### src/rtl/tt_sweep_pkg.sv
// tt_sweep_pkg: shared types and sizing constants for the truth-table sweeper.
//   state_e : sweep controller states (IDLE, SETTLE, SAMPLE, DONE)
//   N_VARS  : number of inputs of the logic under test
//   N_ROWS  : number of truth-table rows (2**N_VARS)
//   IDX_W   : row index width
//   CNT_W   : settle counter width (covers SETTLE_CYCLES-1 up to 14)
//   MCNT_W  : mismatch counter width (covers 0..N_ROWS)
package tt_sweep_pkg;

  localparam int N_VARS = 4;
  localparam int N_ROWS = 16;
  localparam int IDX_W  = 4;
  localparam int CNT_W  = 4;
  localparam int MCNT_W = 5;

  typedef enum logic [1:0] {
    IDLE   = 2'd0,
    SETTLE = 2'd1,
    SAMPLE = 2'd2,
    DONE   = 2'd3
  } state_e;

endpackage

### src/rtl/tt_settle_timer.sv
// tt_settle_timer: loadable down-counter that holds each row stable before sampling.
//   clk      : clock, rising edge
//   rst      : synchronous active-high reset, clears the count
//   load     : load load_val on the next edge (takes precedence over counting)
//   load_val : value to load
//   zero     : high while the count is zero
module tt_settle_timer
  import tt_sweep_pkg::*;
(
  input  logic             clk,
  input  logic             rst,
  input  logic             load,
  input  logic [CNT_W-1:0] load_val,
  output logic             zero
);

  logic [CNT_W-1:0] cnt_q;
  logic [CNT_W-1:0] cnt_d;

  always_comb begin
    cnt_d = cnt_q;
    if (load) begin
      cnt_d = load_val;
    end else if (cnt_q != '0) begin
      cnt_d = cnt_q - 1'b1;
    end
  end

  always_ff @(posedge clk) begin
    if (rst) begin
      cnt_q <= '0;
    end else begin
      cnt_q <= cnt_d;
    end
  end

  assign zero = (cnt_q == '0);

endmodule

### src/rtl/truth_table_sweeper.sv
// truth_table_sweeper: walks a 4-input logic block through all 16 rows, holds each
// row for SETTLE_CYCLES cycles, then captures the minterm- and maxterm-form outputs.
//   clk, rst        : clock and synchronous active-high reset
//   start           : sweep request, honoured only when idle
//   a, b, c, d      : row index driven to the logic under test (a = MSB)
//   s_min, s_max    : outputs of the logic under test
//   busy, done      : sweep in progress / one-cycle end-of-sweep pulse
//   min_vec,max_vec : captured truth tables, bit k = row k
//   mismatch        : sticky, some row had s_min != s_max
//   mismatch_cnt    : number of mismatching rows
// Build option: define TT_SWEEP_MISMATCH_CNT_EN to make mismatch_cnt a live
// counter; otherwise it is tied to zero and no counter is built.
module truth_table_sweeper
  import tt_sweep_pkg::*;
#(
  parameter int SETTLE_CYCLES = 1
) (
  input  logic              clk,
  input  logic              rst,
  input  logic              start,
  output logic              a,
  output logic              b,
  output logic              c,
  output logic              d,
  input  logic              s_min,
  input  logic              s_max,
  output logic              busy,
  output logic              done,
  output logic [N_ROWS-1:0] min_vec,
  output logic [N_ROWS-1:0] max_vec,
  output logic              mismatch,
  output logic [MCNT_W-1:0] mismatch_cnt
);

  state_e            state_q, state_d;
  logic [IDX_W-1:0]  idx_q, idx_d;
  logic [N_ROWS-1:0] min_q, min_d;
  logic [N_ROWS-1:0] max_q, max_d;
  logic              mis_q, mis_d;
  logic              tmr_load;
  logic              tmr_zero;
  logic              diff;

`ifdef TT_SWEEP_MISMATCH_CNT_EN
  logic [MCNT_W-1:0] mcnt_q, mcnt_d;
`endif

  tt_settle_timer u_timer (
    .clk      (clk),
    .rst      (rst),
    .load     (tmr_load),
    .load_val (CNT_W'(SETTLE_CYCLES - 1)),
    .zero     (tmr_zero)
  );

  assign diff = s_min ^ s_max;

  always_comb begin
    state_d  = state_q;
    idx_d    = idx_q;
    min_d    = min_q;
    max_d    = max_q;
    mis_d    = mis_q;
    tmr_load = 1'b0;
`ifdef TT_SWEEP_MISMATCH_CNT_EN
    mcnt_d   = mcnt_q;
`endif
    case (state_q)
      IDLE: begin
        if (start) begin
          state_d  = SETTLE;
          idx_d    = '0;
          tmr_load = 1'b1;
          min_d    = '0;
          max_d    = '0;
          mis_d    = 1'b0;
`ifdef TT_SWEEP_MISMATCH_CNT_EN
          mcnt_d   = '0;
`endif
        end
      end
      SETTLE: begin
        if (tmr_zero) state_d = SAMPLE;
      end
      SAMPLE: begin
        min_d[idx_q] = s_min;
        max_d[idx_q] = s_max;
        mis_d        = mis_q | diff;
`ifdef TT_SWEEP_MISMATCH_CNT_EN
        mcnt_d       = mcnt_q + MCNT_W'(diff);
`endif
        // The last row leaves the index at 15; the wrap to 0 happens in DONE.
        if (idx_q == IDX_W'(N_ROWS - 1)) begin
          state_d = DONE;
        end else begin
          idx_d    = idx_q + 1'b1;
          tmr_load = 1'b1;
          state_d  = SETTLE;
        end
      end
      DONE: begin
        idx_d   = '0;
        state_d = IDLE;
      end
      default: state_d = IDLE;
    endcase
  end

  always_ff @(posedge clk) begin
    if (rst) begin
      state_q <= IDLE;
      idx_q   <= '0;
      min_q   <= '0;
      max_q   <= '0;
      mis_q   <= 1'b0;
`ifdef TT_SWEEP_MISMATCH_CNT_EN
      mcnt_q  <= '0;
`endif
    end else begin
      state_q <= state_d;
      idx_q   <= idx_d;
      min_q   <= min_d;
      max_q   <= max_d;
      mis_q   <= mis_d;
`ifdef TT_SWEEP_MISMATCH_CNT_EN
      mcnt_q  <= mcnt_d;
`endif
    end
  end

  assign {a, b, c, d} = idx_q;
  assign busy         = (state_q == SETTLE) || (state_q == SAMPLE);
  assign done         = (state_q == DONE);
  assign min_vec      = min_q;
  assign max_vec      = max_q;
  assign mismatch     = mis_q;
`ifdef TT_SWEEP_MISMATCH_CNT_EN
  assign mismatch_cnt = mcnt_q;
`else
  assign mismatch_cnt = '0;
`endif

endmodule
### config.mk
export PLATFORM = ihp-sg13g2
export DESIGN_NAME = truth_table_sweeper
export DESIGN_NICKNAME = d
export VERILOG_FILES = /design/src/rtl/tt_sweep_pkg.sv /design/src/rtl/tt_settle_timer.sv /design/src/rtl/truth_table_sweeper.sv
export SDC_FILE = /design/constraint.sdc
export NUM_CORES = 1
export LEC_CHECK = 0
export BUFFER_PORTS_ARGS = -buffer_cell sg13g2_buf_2
export CORE_MARGIN = 22
export CORE_UTILIZATION = 50
export DETAILED_ROUTE_END_ITERATION = 8
export HOLD_SLACK_MARGIN = 0.1
export PLACE_DENSITY_LB_ADDON = 0.08
export SYNTH_ARGS = -nofsm -noshare
export SYNTH_HDL_FRONTEND = slang
export SYNTH_SLANG_ARGS = --single-unit
### constraint.sdc
create_clock -name clk -period 0.86 [get_ports clk]
set_input_delay 0.043 -clock clk [delete_from_list [all_inputs] [get_ports clk]]
set_output_delay 0.043 -clock clk [all_outputs]
set_load 0.005 [all_outputs]
==> implementation parameters, run 1 <==
Parameter                              Value

Timing
  Measured slew at the worst slew-check pin ... 0.174 ns
  Final hold violation count ... 0
  Maximum operating frequency ... 1.01 GHz
  Post-Route Setup TNS ... -3.30 ns
  Final number of setup-violating endpoints ... between 40 and 50
  Final worst-path cycle share ... 1.15
  RSZ-0062 raised after global routing ... yes
  Time the worst path needs with I/O delays and setup ... approximately 0.99 ns
  Slew margin rel. ... 0.931
  Final slew viol count ... 0
  Number of max-fanout violations in the final report ... 0
  Worst clock skew on the final layout ... roughly 0.0037 ns
  Worst Setup Slack, final ... -0.133 ns
  Min Hold Slack ... 0.121 ns

Die
  Area enclosed by the die boundary ... 18800 um2
  Number of I/O pins ... a little under 50
  Chip Height ... between 100 and 150 um
  Die X ... 137 um
  Initial Utilization ... 0.516
  Placeable Area ... 8400 um2
  Core Rows ... 24
  Number of well-tap cells placed ... 0

Critical path
  Largest fanout on the critical path ... 4
  Critical Path Source Type ... flop
  Type of the worst setup path ... flop to flop
  Data arrival at the endpoint of the critical path ... between 1 and 1.5 ns
  CP Data Required Time ... 0.97 ns
  Logic depth of the worst register-to-register path ... 6
  CP Capture Type ... flop

Cells and area
  Total number of nets in the final design ... 392
  Sequential standard cell area ... 2120 um2
  Finished Core Util ... 0.687
  Filler cell count ... around 420
  Antenna diode count ... 0
  Multi-input logic area ... 1910 um2
  Signed area change from the synthesized netlist to the final layout ... 33.1%
  Count of non-filler cells in the finished layout ... 390
  Share of final-layout standard cells stronger than drive strength 1 ... 0.274
  Post-route cell area ... between 5000 and 6000 um2

Detailed routing
  DRC viols ... 0
  Routed Metal4 length ... 126 um
  Pre-Repair DR Iteration Count ... 4
  Detailed Route WL ... 8710 um
  Routed vias/inst ... 5.11
  Routed length on Metal2 ... approximately 4700 um
  Routed Antenna Nets ... 0
  Mean routed wirelength per cell ... 22.3 um
  Number of DRC violations after detailed-routing iteration 0 ... 129
  Wire length on Metal3 ... 3820 um
  Total number of vias ... between 1500 and 2000

Pwr
  Power Internal ... 3.26 mW
  Leak ... approximately 200 nW
  Clock network fraction of design power ... 0.220
  Total net switching power ... between 0.6 and 0.7 mW
  Sequential share of power ... 0.703
  Largest voltage drop on the vdd net ... 6.58 mV
  Total power ... between 3 and 4 mW
  Power density over cell area ... 670 nW/um2
  Comb power frac ... 0.077
  Switching power share of the total ... 0.157

Placement
  Hpwl dp ... 6590 um
  Placed cell count ... 364
  Area post-placement ... 5360 um2
  Port Buf Inserts ... 43
  Gp weighted congestion ... 0.496
  Pre-CTS worst setup slack ... -0.118 ns

Clocking
  Deepest level of the CTS H-tree ... 3
  Clk sink count ... 43
  Post-CTS clock slew at the launch and capture registers of the worst setup and hold paths ... 0.05 ns
  Root buffer cell ... buf_4
  Clock latency on the worst-skew pair ... 0.23 ns
  CTS tree ... done
  CTS max path bufs ... 2
  TritonCTS buffer count ... 9

Yosys
  Proportion of synthesized area in mux cells ... 0.138
  Post-synthesis xor/xnor area fraction ... 0.00669
  Area of the mapped netlist ... 4340 um2
  Biggest area consumer among synthesized cells ... dfrbpq_1
  Unique cell type count in the Yosys netlist ... 29
  Part of the Yosys area used for sequential elements ... 0.486
  Yosys warnings ... 1
  Area contributors post-synth ... dfrbpq_1, mux2_1, a21oi_1
  Main combinational cell family by area after synthesis ... simple AND/OR/NAND/NOR gates
  Synthesis-stage register bit count ... 43
  Mapped Cells ... between 200 and 250
  Simple-Gate Fraction of Synth Area ... 0.186
  Yosys top cell area share ... 0.486
  Complex-gate fraction of the synthesized area ... 0.106
  Mean instance size in the synthesized netlist ... about 18 um2

Min path
  Worst Hold Class ... primary input to flop
  Number of instances on the worst hold path ... 3

Run status
  Run status ... complete, but fails checks
  Violated checks ... negative setup slack

Global route
  Overall fraction of global-route tracks in use ... 0.0613
  Number of antenna violations at the first check in global routing ... 0
  Global-route wire length before repair ... 13100 um
  Number of global-route vias before repair ... 2065
  Largest net degree at the start of global routing ... 9
  Grt ovf ... 0

Run
  Number of maximum-capacitance violations ... 0
## placed cells by master, fill, tap and decap left out
master	count
dlygate4sd3_1	1
buf_4	20
nor4_2	3
a22oi_1	2
a21oi_1	36
a21o_1	2
tielo	5
nand3b_1	1
or2_1	2
inv_2	1
nor2_1	7
nand4_1	5
nand3_1	8
buf_1	32
buf_8	11
and2_1	4
mux2_1	33
dfrbpq_2	6
xor2_1	2
nor2b_1	5
tiehi	43
o21ai_1	3
nand2b_1	34
nand2b_2	1
dfrbpq_1	37
nand2_1	4
inv_1	10
nor4_1	1
buf_2	59
a221oi_1	4
and3_1	2
nor2b_2	5
nor3_2	1
## metal layers
| metal | global-route usage | part of all wire | vias up |
|---|---|---|---|
| Metal1 | - | - | 1108 |
| Metal3 | 0.0984 | 0.44 | 21 |
| Metal5 | 0 | 0.0020 | - |
| Metal2 | 0.154 | 0.54 | 862 |
| Metal4 | 0 | 0.014 | 2 |
## power groups by stage
stage | clock (mW) | combinational, mW | sequential, mW
4_1_cts | 0.891 | 0.277 | 2.72
3_5_place_dp | 0 | 0.255 | 2.75
6_report | 0.851 | 0.297 | 2.72
2_1_floorplan | 0 | 0.160 | 2.75
5_1_grt | 0.952 | 0.322 | 2.72
3_3_place_gp | 0 | 0.252 | 2.75
## state kept, by name, indices dropped and copies added (netlist names)
register	cells
mismatch	1
min_vec	16
idx_q	4
state_q	2
max_vec	16
u_timer.cnt_q	4
## cell families (layout without fill, tap and decap cells)
logic type,after synthesis,in the layout
DFF,43,43
muxes,33,33
and+or+nand+nor,83,83
buffers and inverters,32,134
AOI/OAI and AO/OA,47,47
other,2,48
xor gates and xnor gates,2,2
## final timing paths
kind	start	to	slack [ns]
worst max-delay path	state_q[1]	max_vec[15]	-0.13
worst min-delay path	s_max	max_vec[6]	0.12
worst max register to register	state_q[1]	max_vec[15]	-0.13
worst min register to register	mismatch	mismatch	0.29
## critical path, stage by stage (launching register included)
cell and delay, ns:
dfrbpq_2 0.20, nor2b_2 0.16, buf_2 0.11, buf_1 0.07, nand4_1 0.10, buf_4 0.12
mux2_1 0.13
## timing repair
item | CTS | global route
gates resized for setup | 17 | 13
setup buffers | 5 | 6
hold buffers | 0 | 1
hold endpoints to repair | 0 | 1
setup endpoints to repair | 44 | 45
pin swaps | 2 | 4
## area by class of cell
| cell class | count | area share |
|---|---|---|
| Clock buffer | 9 | 0.0226 |
| Multi-Input combinational cell | 165 | 0.331 |
| Clock inverter | 5 | 0.00472 |
| Timing Repair Buffer | 114 | 0.208 |
| Tie cell | 48 | 0.0604 |
| Sequential cell | 43 | 0.367 |
| Inverter | 6 | 0.00597 |
## cells in the mapped netlist
master    count
nor4_1        1
nor4_2        3
buf_2         6
a22oi_1       2
tielo         1
nand4_1       5
xor2_1        2
dfrbpq_1     43
or2_1         2
nand3b_1      1
nand3_1       8
nor2b_1       8
buf_1        14
buf_8         5
tiehi         1
and2_1        4
inv_1         6
nor3_2        1
nand2_1       4
a21o_1        2
mux2_1       33
nor2b_2       2
and3_1        2
nand2b_1     35
o21ai_1       3
a221oi_1      4
nor2_1        7
buf_4         1
a21oi_1      36
Note: power is estimated with default switching activity, not from simulation.
==> run 2, diff against run 1 <==
Settings changed: SLEW_MARGIN set to 20.
Clock period 0.86 ns to 0.95 ns, I/O delays scaled along.
==> run 2 against run 1 <==
Effect of this change:
- the run still ends with negative setup slack unresolved
- total power decreased by 10%
- first-iteration DRC count fell by 46%
- global-route usage about the same
- clock skew grew 0.00088 ns
- sequential power shrank 9.6%
- clock power decreased by 8.5%
- largest power group unchanged
- highest routed layer is now Metal4
==> implementation parameters, run 2 (synthesized netlist as in run 1, its figures left out) <==
Parameter                              Value

Run status
  Run status ... complete, but fails checks (unchanged)
  Violated checks ... negative setup slack (unchanged)

Timing
  Final number of setup-violating endpoints ... 7 (was 43)
  Maximum operating frequency ... 1.04 GHz (was 1.01 GHz)
  Final slew viol count ... 0 (unchanged)
  Min Hold Slack ... 0.125 ns (was 0.121 ns)
  Final worst-path cycle share ... 1.02 (was 1.15)
  Final hold violation count ... 0 (unchanged)
  Worst Setup Slack, final ... -0.0150 ns (was -0.133 ns)
  Number of max-fanout violations in the final report ... 0 (unchanged)
  Slew margin rel. ... 0.926 (was 0.931)
  RSZ-0062 raised after global routing ... yes (unchanged)
  Worst clock skew on the final layout ... 0.00458 ns (was 0.00370 ns)
  Time the worst path needs with I/O delays and setup ... 0.965 ns (was 0.993 ns)
  Measured slew at the worst slew-check pin ... 0.185 ns (was 0.174 ns)

Detailed routing
  Routed Antenna Nets ... 0 (unchanged)
  Wire length on Metal3 ... 3910 um (was 3820 um)
  Routed vias/inst ... 5.28 (was 5.11)
  Total number of vias ... 2003 (was 1993)
  Number of DRC violations after detailed-routing iteration 0 ... 70 (was 129)
  Routed length on Metal2 ... 4490 um (was 4750 um)
  DRC viols ... 0 (unchanged)
  Detailed Route WL ... 8500 um (was 8710 um)
  Mean routed wirelength per cell ... 22.4 um (was 22.3 um)
  Routed Metal4 length ... 96 um (was 126 um)
  Pre-Repair DR Iteration Count ... 4 (unchanged)

Global route
  Largest net degree at the start of global routing ... 9 (unchanged)
  Grt ovf ... 0 (unchanged)
  Global-route wire length before repair ... 13200 um (was 13100 um)
  Number of global-route vias before repair ... 2066 (was 2065)
  Number of antenna violations at the first check in global routing ... 0 (unchanged)
  Overall fraction of global-route tracks in use ... 0.0617 (was 0.0613)

Die
  Placeable Area ... 8400 um2 (unchanged)
  Core Rows ... 24 (unchanged)
  Chip Height ... 137 um (unchanged)
  Number of well-tap cells placed ... 0 (unchanged)
  Area enclosed by the die boundary ... 18800 um2 (unchanged)
  Initial Utilization ... 0.516 (unchanged)
  Die X ... 137 um (unchanged)
  Number of I/O pins ... 49 (unchanged)

Critical path
  CP Capture Type ... flop (unchanged)
  CP Data Required Time ... 1.06 ns (was 0.97 ns)
  Logic depth of the worst register-to-register path ... 5 (was 6)
  Type of the worst setup path ... flop to flop (unchanged)
  Data arrival at the endpoint of the critical path ... 1.08 ns (was 1.11 ns)
  Worst setup path start ... state_q[1] (unchanged)
  Startpoint of the lowest-slack register-to-register path ... state_q[1] (unchanged)
  Largest fanout on the critical path ... 5 (was 4)
  Destination of the worst register-to-register timing path ... max_vec[8] (was max_vec[15])
  Critical Path Source Type ... flop (unchanged)
  Termination of the worst setup path ... max_vec[8] (was max_vec[15])
  Reg-to-reg slack, setup ... -0.01 ns (was -0.13 ns)

Placement
  Hpwl dp ... 6600 um (was 6590 um)
  Gp weighted congestion ... 0.495 (was 0.496)
  Port Buf Inserts ... 43 (unchanged)
  Pre-CTS worst setup slack ... -0.0225 ns (was -0.118 ns)

Clocking
  Clock latency on the worst-skew pair ... 0.23 ns (about the same)
  CTS max path bufs ... 2 (unchanged)
  CTS tree ... done (unchanged)
  TritonCTS buffer count ... 9 (unchanged)
  Deepest level of the CTS H-tree ... 3 (unchanged)
  Post-CTS clock slew at the launch and capture registers of the worst setup and hold paths ... 0.05 ns (about the same)
  Clk sink count ... 43 (unchanged)
  Root buffer cell ... buf_4 (unchanged)

Cells and area
  Share of final-layout standard cells stronger than drive strength 1 ... 0.240 (was 0.274)
  Antenna diode count ... 0 (unchanged)
  Signed area change from the synthesized netlist to the final layout ... 27.4% (was 33.1%)
  Most frequent cells in the layout ... buf_2, tiehi, dfrbpq_1, a21oi_1, nand2b_1 (unchanged)
  Most common cell after layout, fill and taps aside ... buf_2 (unchanged)
  Finished Core Util ... 0.657 (was 0.687)
  Total number of nets in the final design ... 381 (was 392)
  Filler cell count ... 448 (was 419)

Pwr
  Switching power share of the total ... 0.158 (was 0.157)
  Total net switching power ... 0.549 mW (was 0.608 mW)
  Comb power frac ... 0.067 (was 0.077)
  Clock network fraction of design power ... 0.224 (was 0.220)
  Sequential share of power ... 0.709 (was 0.703)
  Largest voltage drop on the vdd net ... 4.57 mV (was 6.58 mV)
  Power density over cell area ... 628 nW/um2 (was 670 nW/um2)
  Leak ... 207 nW (was 200 nW)
  Power Internal ... 2.92 mW (was 3.26 mW)

Min path
  Worst Hold Class ... primary input to flop (unchanged)

Run
  Number of maximum-capacitance violations ... 0 (unchanged)
==> run 2: changes by cell type in the layout (fill, tap and decap cells not counted), sizes merged <==
cell  delta
buf     -11
==> run 2: timing repair <==
item / CTS / global route
pin swaps: 2 / 9
hold buffers: 1 / 0
endpoints found under the hold margin: 1 / 0
endpoints found under the setup margin: 13 / 40
gates resized for setup: 4 / 10
cloned: 0 / 0
setup buffers: 2 / 7
==> run 2: worst min-delay path by stage <==
stage,from,endpoint,slack [ns],cells past startpoint
global route,s_max,mismatch,0.15,4
detailed placement,mismatch,mismatch,0.28,2
CTS,s_max,mismatch,0.12,4
global placement,mismatch,mismatch,0.28,2
finish,s_max,mismatch,0.13,4
floorplan,start,state_q[0],0.20,2
==> run 2: final cells by class <==
class                   count  area, um2  share of cell area
clock buffers               9        131              0.0237
flip-flops and latches     43       2120               0.383
repair buffers            103        969               0.175
inverters                   6       32.7             0.00591
clock inverters             5       27.2             0.00493
multi-input cells         165       1900               0.344
tie cells                  48        348              0.0631
==> run 2: layer usage <==
layer   global-route usage  share of wire  up-vias
Metal5                   0              0        -
Metal4                   0          0.011        0
Metal3              0.0991           0.46       17
Metal2               0.154           0.53      897
Metal1                   -              -     1089
==> run 2: power groups by stage <==
| stage | logic [mW] | registers (mW) | clock network, mW |
|---|---|---|---|
| 2_1_floorplan | 0.144 | 2.49 | 0 |
| 3_3_place_gp | 0.217 | 2.49 | 0 |
| 3_5_place_dp | 0.217 | 2.49 | 0 |
| 4_1_cts | 0.225 | 2.46 | 0.808 |
| 5_1_grt | 0.256 | 2.46 | 0.881 |
| 6_report | 0.232 | 2.46 | 0.779 |
==> run 2: metrics by stage <==
| step | TNS [ns] | std cells | cell area [um2] | total power, mW |
|---|---|---|---|---|
| after floorplan | 0 | 288 | 4670 | 2.63 |
| after global placement | -0.0259 | 355 | 5230 | 2.71 |
| after detailed placement | -0.0445 | 355 | 5230 | 2.71 |
| after CTS | -0.0407 | 372 | 5440 | 3.49 |
| after global routing | -1.27 | 379 | 5520 | 3.59 |
| final | -0.0432 | 379 | 5520 | 3.47 |
==> run 2: worst max-delay path, cell delays in order (launching register included) <==
cell	delay [ns]
dfrbpq_1	0.18
buf_2	0.09
nand3b_1	0.10
buf_4	0.11
nor4_2	0.15
mux2_1	0.20
==> run 3, diff against run 2 <==
Settings changed: SYNTH_HIERARCHICAL set to 1.
==> run 3 against run 2 <==
Effect of this change:
- the flow now finishes without violations
- global-route usage increased by 0.25 points
- clock skew grew 0.0017 ns
- core utilization is 3.3 points higher
- sequential power is 2% higher
- clock-buffer cell count unchanged
- critical path type unchanged
- largest cell class unchanged
- total power is 6.2% higher
- non-clock buffer count increased by 5
- highest routed layer unchanged
- worst setup slack gained 0.021 ns
- worst hold slack worse by 0.015 ns
- first-iteration DRC count increased by 84%
==> implementation parameters, run 3 <==
Parameter                              Value

Yosys
  Mean instance size in the synthesized netlist ... 17.3 um2 (was 17.9 um2)
  Top post-synthesis cells by count ... dfrbpq_1, a21oi_1, nand2b_1, mux2_1, buf_1 (unchanged)
  Dominant register cell in the synthesized netlist ... dfrbpq_1 (unchanged)
  Biggest area consumer among synthesized cells ... dfrbpq_1 (unchanged)
  Area of the mapped netlist ... 4310 um2 (was 4340 um2)
  Area contributors post-synth ... dfrbpq_1, mux2_1, a21oi_1 (unchanged)
  Yosys warnings ... 4 (was 1)
  Mapped Cells ... 250 (was 242)
  Synthesis-stage register bit count ... 43 (unchanged)
  Unique cell type count in the Yosys netlist ... 34 (was 29)
  Yosys top cell area share ... 0.488 (was 0.486)
  Most instantiated library cell after synthesis ... dfrbpq_1 (unchanged)
  Part of the Yosys area used for sequential elements ... 0.488 (was 0.486)

Cells and area
  Share of final-layout standard cells stronger than drive strength 1 ... 0.274 (was 0.240)
  Post-route cell area ... 5800 um2 (was 5520 um2)
  Signed area change from the synthesized netlist to the final layout ... 34.4% (was 27.4%)
  Total number of nets in the final design ... 400 (was 381)
  Antenna diode count ... 0 (unchanged)
  Most common cell after layout, fill and taps aside ... buf_2 (unchanged)
  Most frequent cells in the layout ... buf_2, tiehi, a21oi_1, nand2b_1, dfrbpq_1 (was buf_2, tiehi, dfrbpq_1, a21oi_1, nand2b_1)

Clocking
  Clk sink count ... 43 (unchanged)
  CTS max path bufs ... 2 (unchanged)
  TritonCTS buffer count ... 9 (unchanged)
  CTS tree ... done (unchanged)
  Deepest level of the CTS H-tree ... 3 (unchanged)
  Clock latency on the worst-skew pair ... 0.22 ns (was 0.23 ns)
  Root buffer cell ... buf_4 (unchanged)
  Post-CTS clock slew at the launch and capture registers of the worst setup and hold paths ... 0.05 ns (about the same)

Run status
  Run status ... completed (was complete, but fails checks)

Timing
  Final slew viol count ... 0 (unchanged)
  RSZ-0062 raised after global routing ... yes (unchanged)
  Maximum operating frequency ... 1.06 GHz (was 1.04 GHz)
  Number of max-fanout violations in the final report ... 0 (unchanged)
  Measured slew at the worst slew-check pin ... 0.244 ns (was 0.185 ns)
  Final hold violation count ... 0 (unchanged)
  Time the worst path needs with I/O delays and setup ... 0.944 ns (was 0.965 ns)
  Worst clock skew on the final layout ... 0.00632 ns (was 0.00458 ns)
  Slew margin rel. ... 0.903 (was 0.926)
  Final number of setup-violating endpoints ... 0 (was 7)
  Worst Setup Slack, final ... 0.00619 ns (was -0.0150 ns)
  Final worst-path cycle share ... 0.993 (was 1.02)

Die
  Number of well-tap cells placed ... 0 (unchanged)
  Number of I/O pins ... 49 (unchanged)
  Placeable Area ... 8400 um2 (unchanged)
  Area enclosed by the die boundary ... 18700 um2 (was 18800 um2)
  Core Rows ... 24 (unchanged)
  Chip Height ... 137 um (about the same)
  Die X ... 137 um (about the same)
  Initial Utilization ... 0.513 (was 0.516)

Placement
  Hpwl dp ... 6630 um (was 6600 um)
  Area post-placement ... 5390 um2 (was 5230 um2)
  Pre-CTS worst setup slack ... -0.0694 ns (was -0.0225 ns)
  Port Buf Inserts ... 43 (unchanged)
  Gp weighted congestion ... 0.492 (was 0.495)

Pwr
  Leak ... 192 nW (was 207 nW)
  Clock network fraction of design power ... 0.214 (was 0.224)
  Total power ... 3.69 mW (was 3.47 mW)
  Power density over cell area ... 636 nW/um2 (was 628 nW/um2)
  Largest voltage drop on the vdd net ... 16.5 mV (was 4.57 mV)
  Switching power share of the total ... 0.174 (was 0.158)
  Comb power frac ... 0.105 (was 0.067)
  Sequential share of power ... 0.681 (was 0.709)
  Power Internal ... 3.04 mW (was 2.92 mW)
  Total net switching power ... 0.641 mW (was 0.549 mW)

Critical path
  Slowest-stage cell, CP ... dfrbpq_2 (was mux2_1)
  Critical Path Source Type ... flop (unchanged)
  Worst setup path start ... state_q[1] (unchanged)
  Cell breakdown of the critical path ... nor2b_2 > buf_8 > nand3_1 > mux2_1 (was buf_2 > nand3b_1 > buf_4 > nor4_2 > mux2_1)
  Slowest stage delay, CP ... 0.22 ns (was 0.20 ns)
  CP Data Required Time ... 1.06 ns (about the same)
  Data arrival at the endpoint of the critical path ... 1.05 ns (was 1.08 ns)
  Largest fanout on the critical path ... 6 (was 5)
  Type of the worst setup path ... flop to flop (unchanged)
  Startpoint of the lowest-slack register-to-register path ... state_q[1] (unchanged)
  CP Capture Type ... flop (unchanged)

Global route
  Largest net degree at the start of global routing ... 9 (unchanged)
  Grt ovf ... 0 (unchanged)
  Overall fraction of global-route tracks in use ... 0.0642 (was 0.0617)
  Number of global-route vias before repair ... 2208 (was 2066)
  Number of antenna violations at the first check in global routing ... 0 (unchanged)
  Global-route wire length before repair ... 13700 um (was 13200 um)

Detailed routing
  Routed Antenna Nets ... 0 (unchanged)
  Total number of vias ... 2054 (was 2003)
  Mean routed wirelength per cell ... 22.1 um (was 22.4 um)
  Routed vias/inst ... 5.16 (was 5.28)
  Detailed Route WL ... 8810 um (was 8500 um)
  Pre-Repair DR Iteration Count ... 4 (unchanged)
  DRC viols ... 0 (unchanged)
  Number of DRC violations after detailed-routing iteration 0 ... 129 (was 70)

Min path
  Start point of the worst min-delay path ... rst (was s_max)
  Worst Hold Class ... primary input to flop (unchanged)

Run
  Number of maximum-capacitance violations ... 0 (unchanged)
run 3: cell types whose count changed in the layout (fill, tap and decap cells not counted), moves of 4 or more:
| cell | previous run | this run |
|---|---|---|
| buf_4 | 17 | 11 |
| buf_8 | 3 | 8 |
| nor2b_1 | 7 | 2 |
| nor2b_2 | 3 | 7 |
| tielo | 5 | 9 |
run 3: path summary, 6_finish.rpt:
path / cells past startpoint / endpoint / slack [ns]
setup / recovery: 4 / max_vec[0] / 0.006
hold / removal: 3 / u_timer/cnt_q[0] / 0.11
setup reg to reg: 4 / max_vec[0] / 0.006
hold reg to reg: 2 / mismatch / 0.29
run 3: per-stage QoR:
| stage | util | setup TNS, ns | std cells | hold slack (ns) |
|---|---|---|---|---|
| 6_report | 0.690 | 0 | 398 | 0.110 |
| 5_1_grt | 0.690 | -0.530 | 398 | 0.105 |
| 4_1_cts | 0.677 | -0.00749 | 391 | 0.105 |
| 3_5_place_dp | 0.641 | -0.507 | 371 | 0.273 |
| 3_3_place_gp | 0.641 | -0.215 | 371 | 0.267 |
| 2_1_floorplan | - | 0 | 299 | 0.0978 |
run 3: critical path: cells and delay by family, from the launching register on:
family	cells	cell delay [ns]
and+or+nand+nor	2	0.33
muxes	1	0.17
DFF	1	0.22
buffers and inverters	1	0.11
run 3: power by group through the flow:
stage / clock (mW) / combinational, mW / sequential [mW]
floorplan: 0 / 0.228 / 2.53
global placement: 0 / 0.342 / 2.54
detailed placement: 0 / 0.343 / 2.54
CTS: 0.816 / 0.361 / 2.51
global route: 0.873 / 0.424 / 2.51
finish: 0.788 / 0.386 / 2.51
run 3: layout make-up:
type,instances,area (um2)
clock buffer,9,131
clock inverter,5,27.2
fill,433,2610
inverter,9,52.6
multi-input combinational,172,2030
sequential,43,2120
tie,52,377
timing repair buffer,108,1070
run 3: cells by family (layout without fill, tap and decap cells):
| kind of cell | Yosys count | after routing | share of synthesized area |
|---|---|---|---|
| AND/OR/NAND/NOR | 87 | 87 | 0.190 |
| AO/OA/AOI/OAI | 50 | 50 | 0.114 |
| flip-flops | 43 | 43 | 0.488 |
| multiplexers | 33 | 33 | 0.139 |
| buffers and inverters | 32 | 131 | 0.0572 |
| other | 3 | 52 | 0.00505 |
| XOR/XNOR | 2 | 2 | 0.00673 |
run 3: timing repair:
item	4_1_cts	5_1_grt
setup buffers	3	7
setup endpoints to repair	25	33
hold buffers	3	0
gates resized for setup	15	17
endpoints found under the hold margin	2	0
pin swaps	6	9
run 3: routing by layer:
layer	track usage	wire length [um]	up-vias
Metal1	-	-	1128
Metal2	0.169	5030	901
Metal3	0.0970	3620	25
Metal4	0	157	0
Metal5	0	0	-
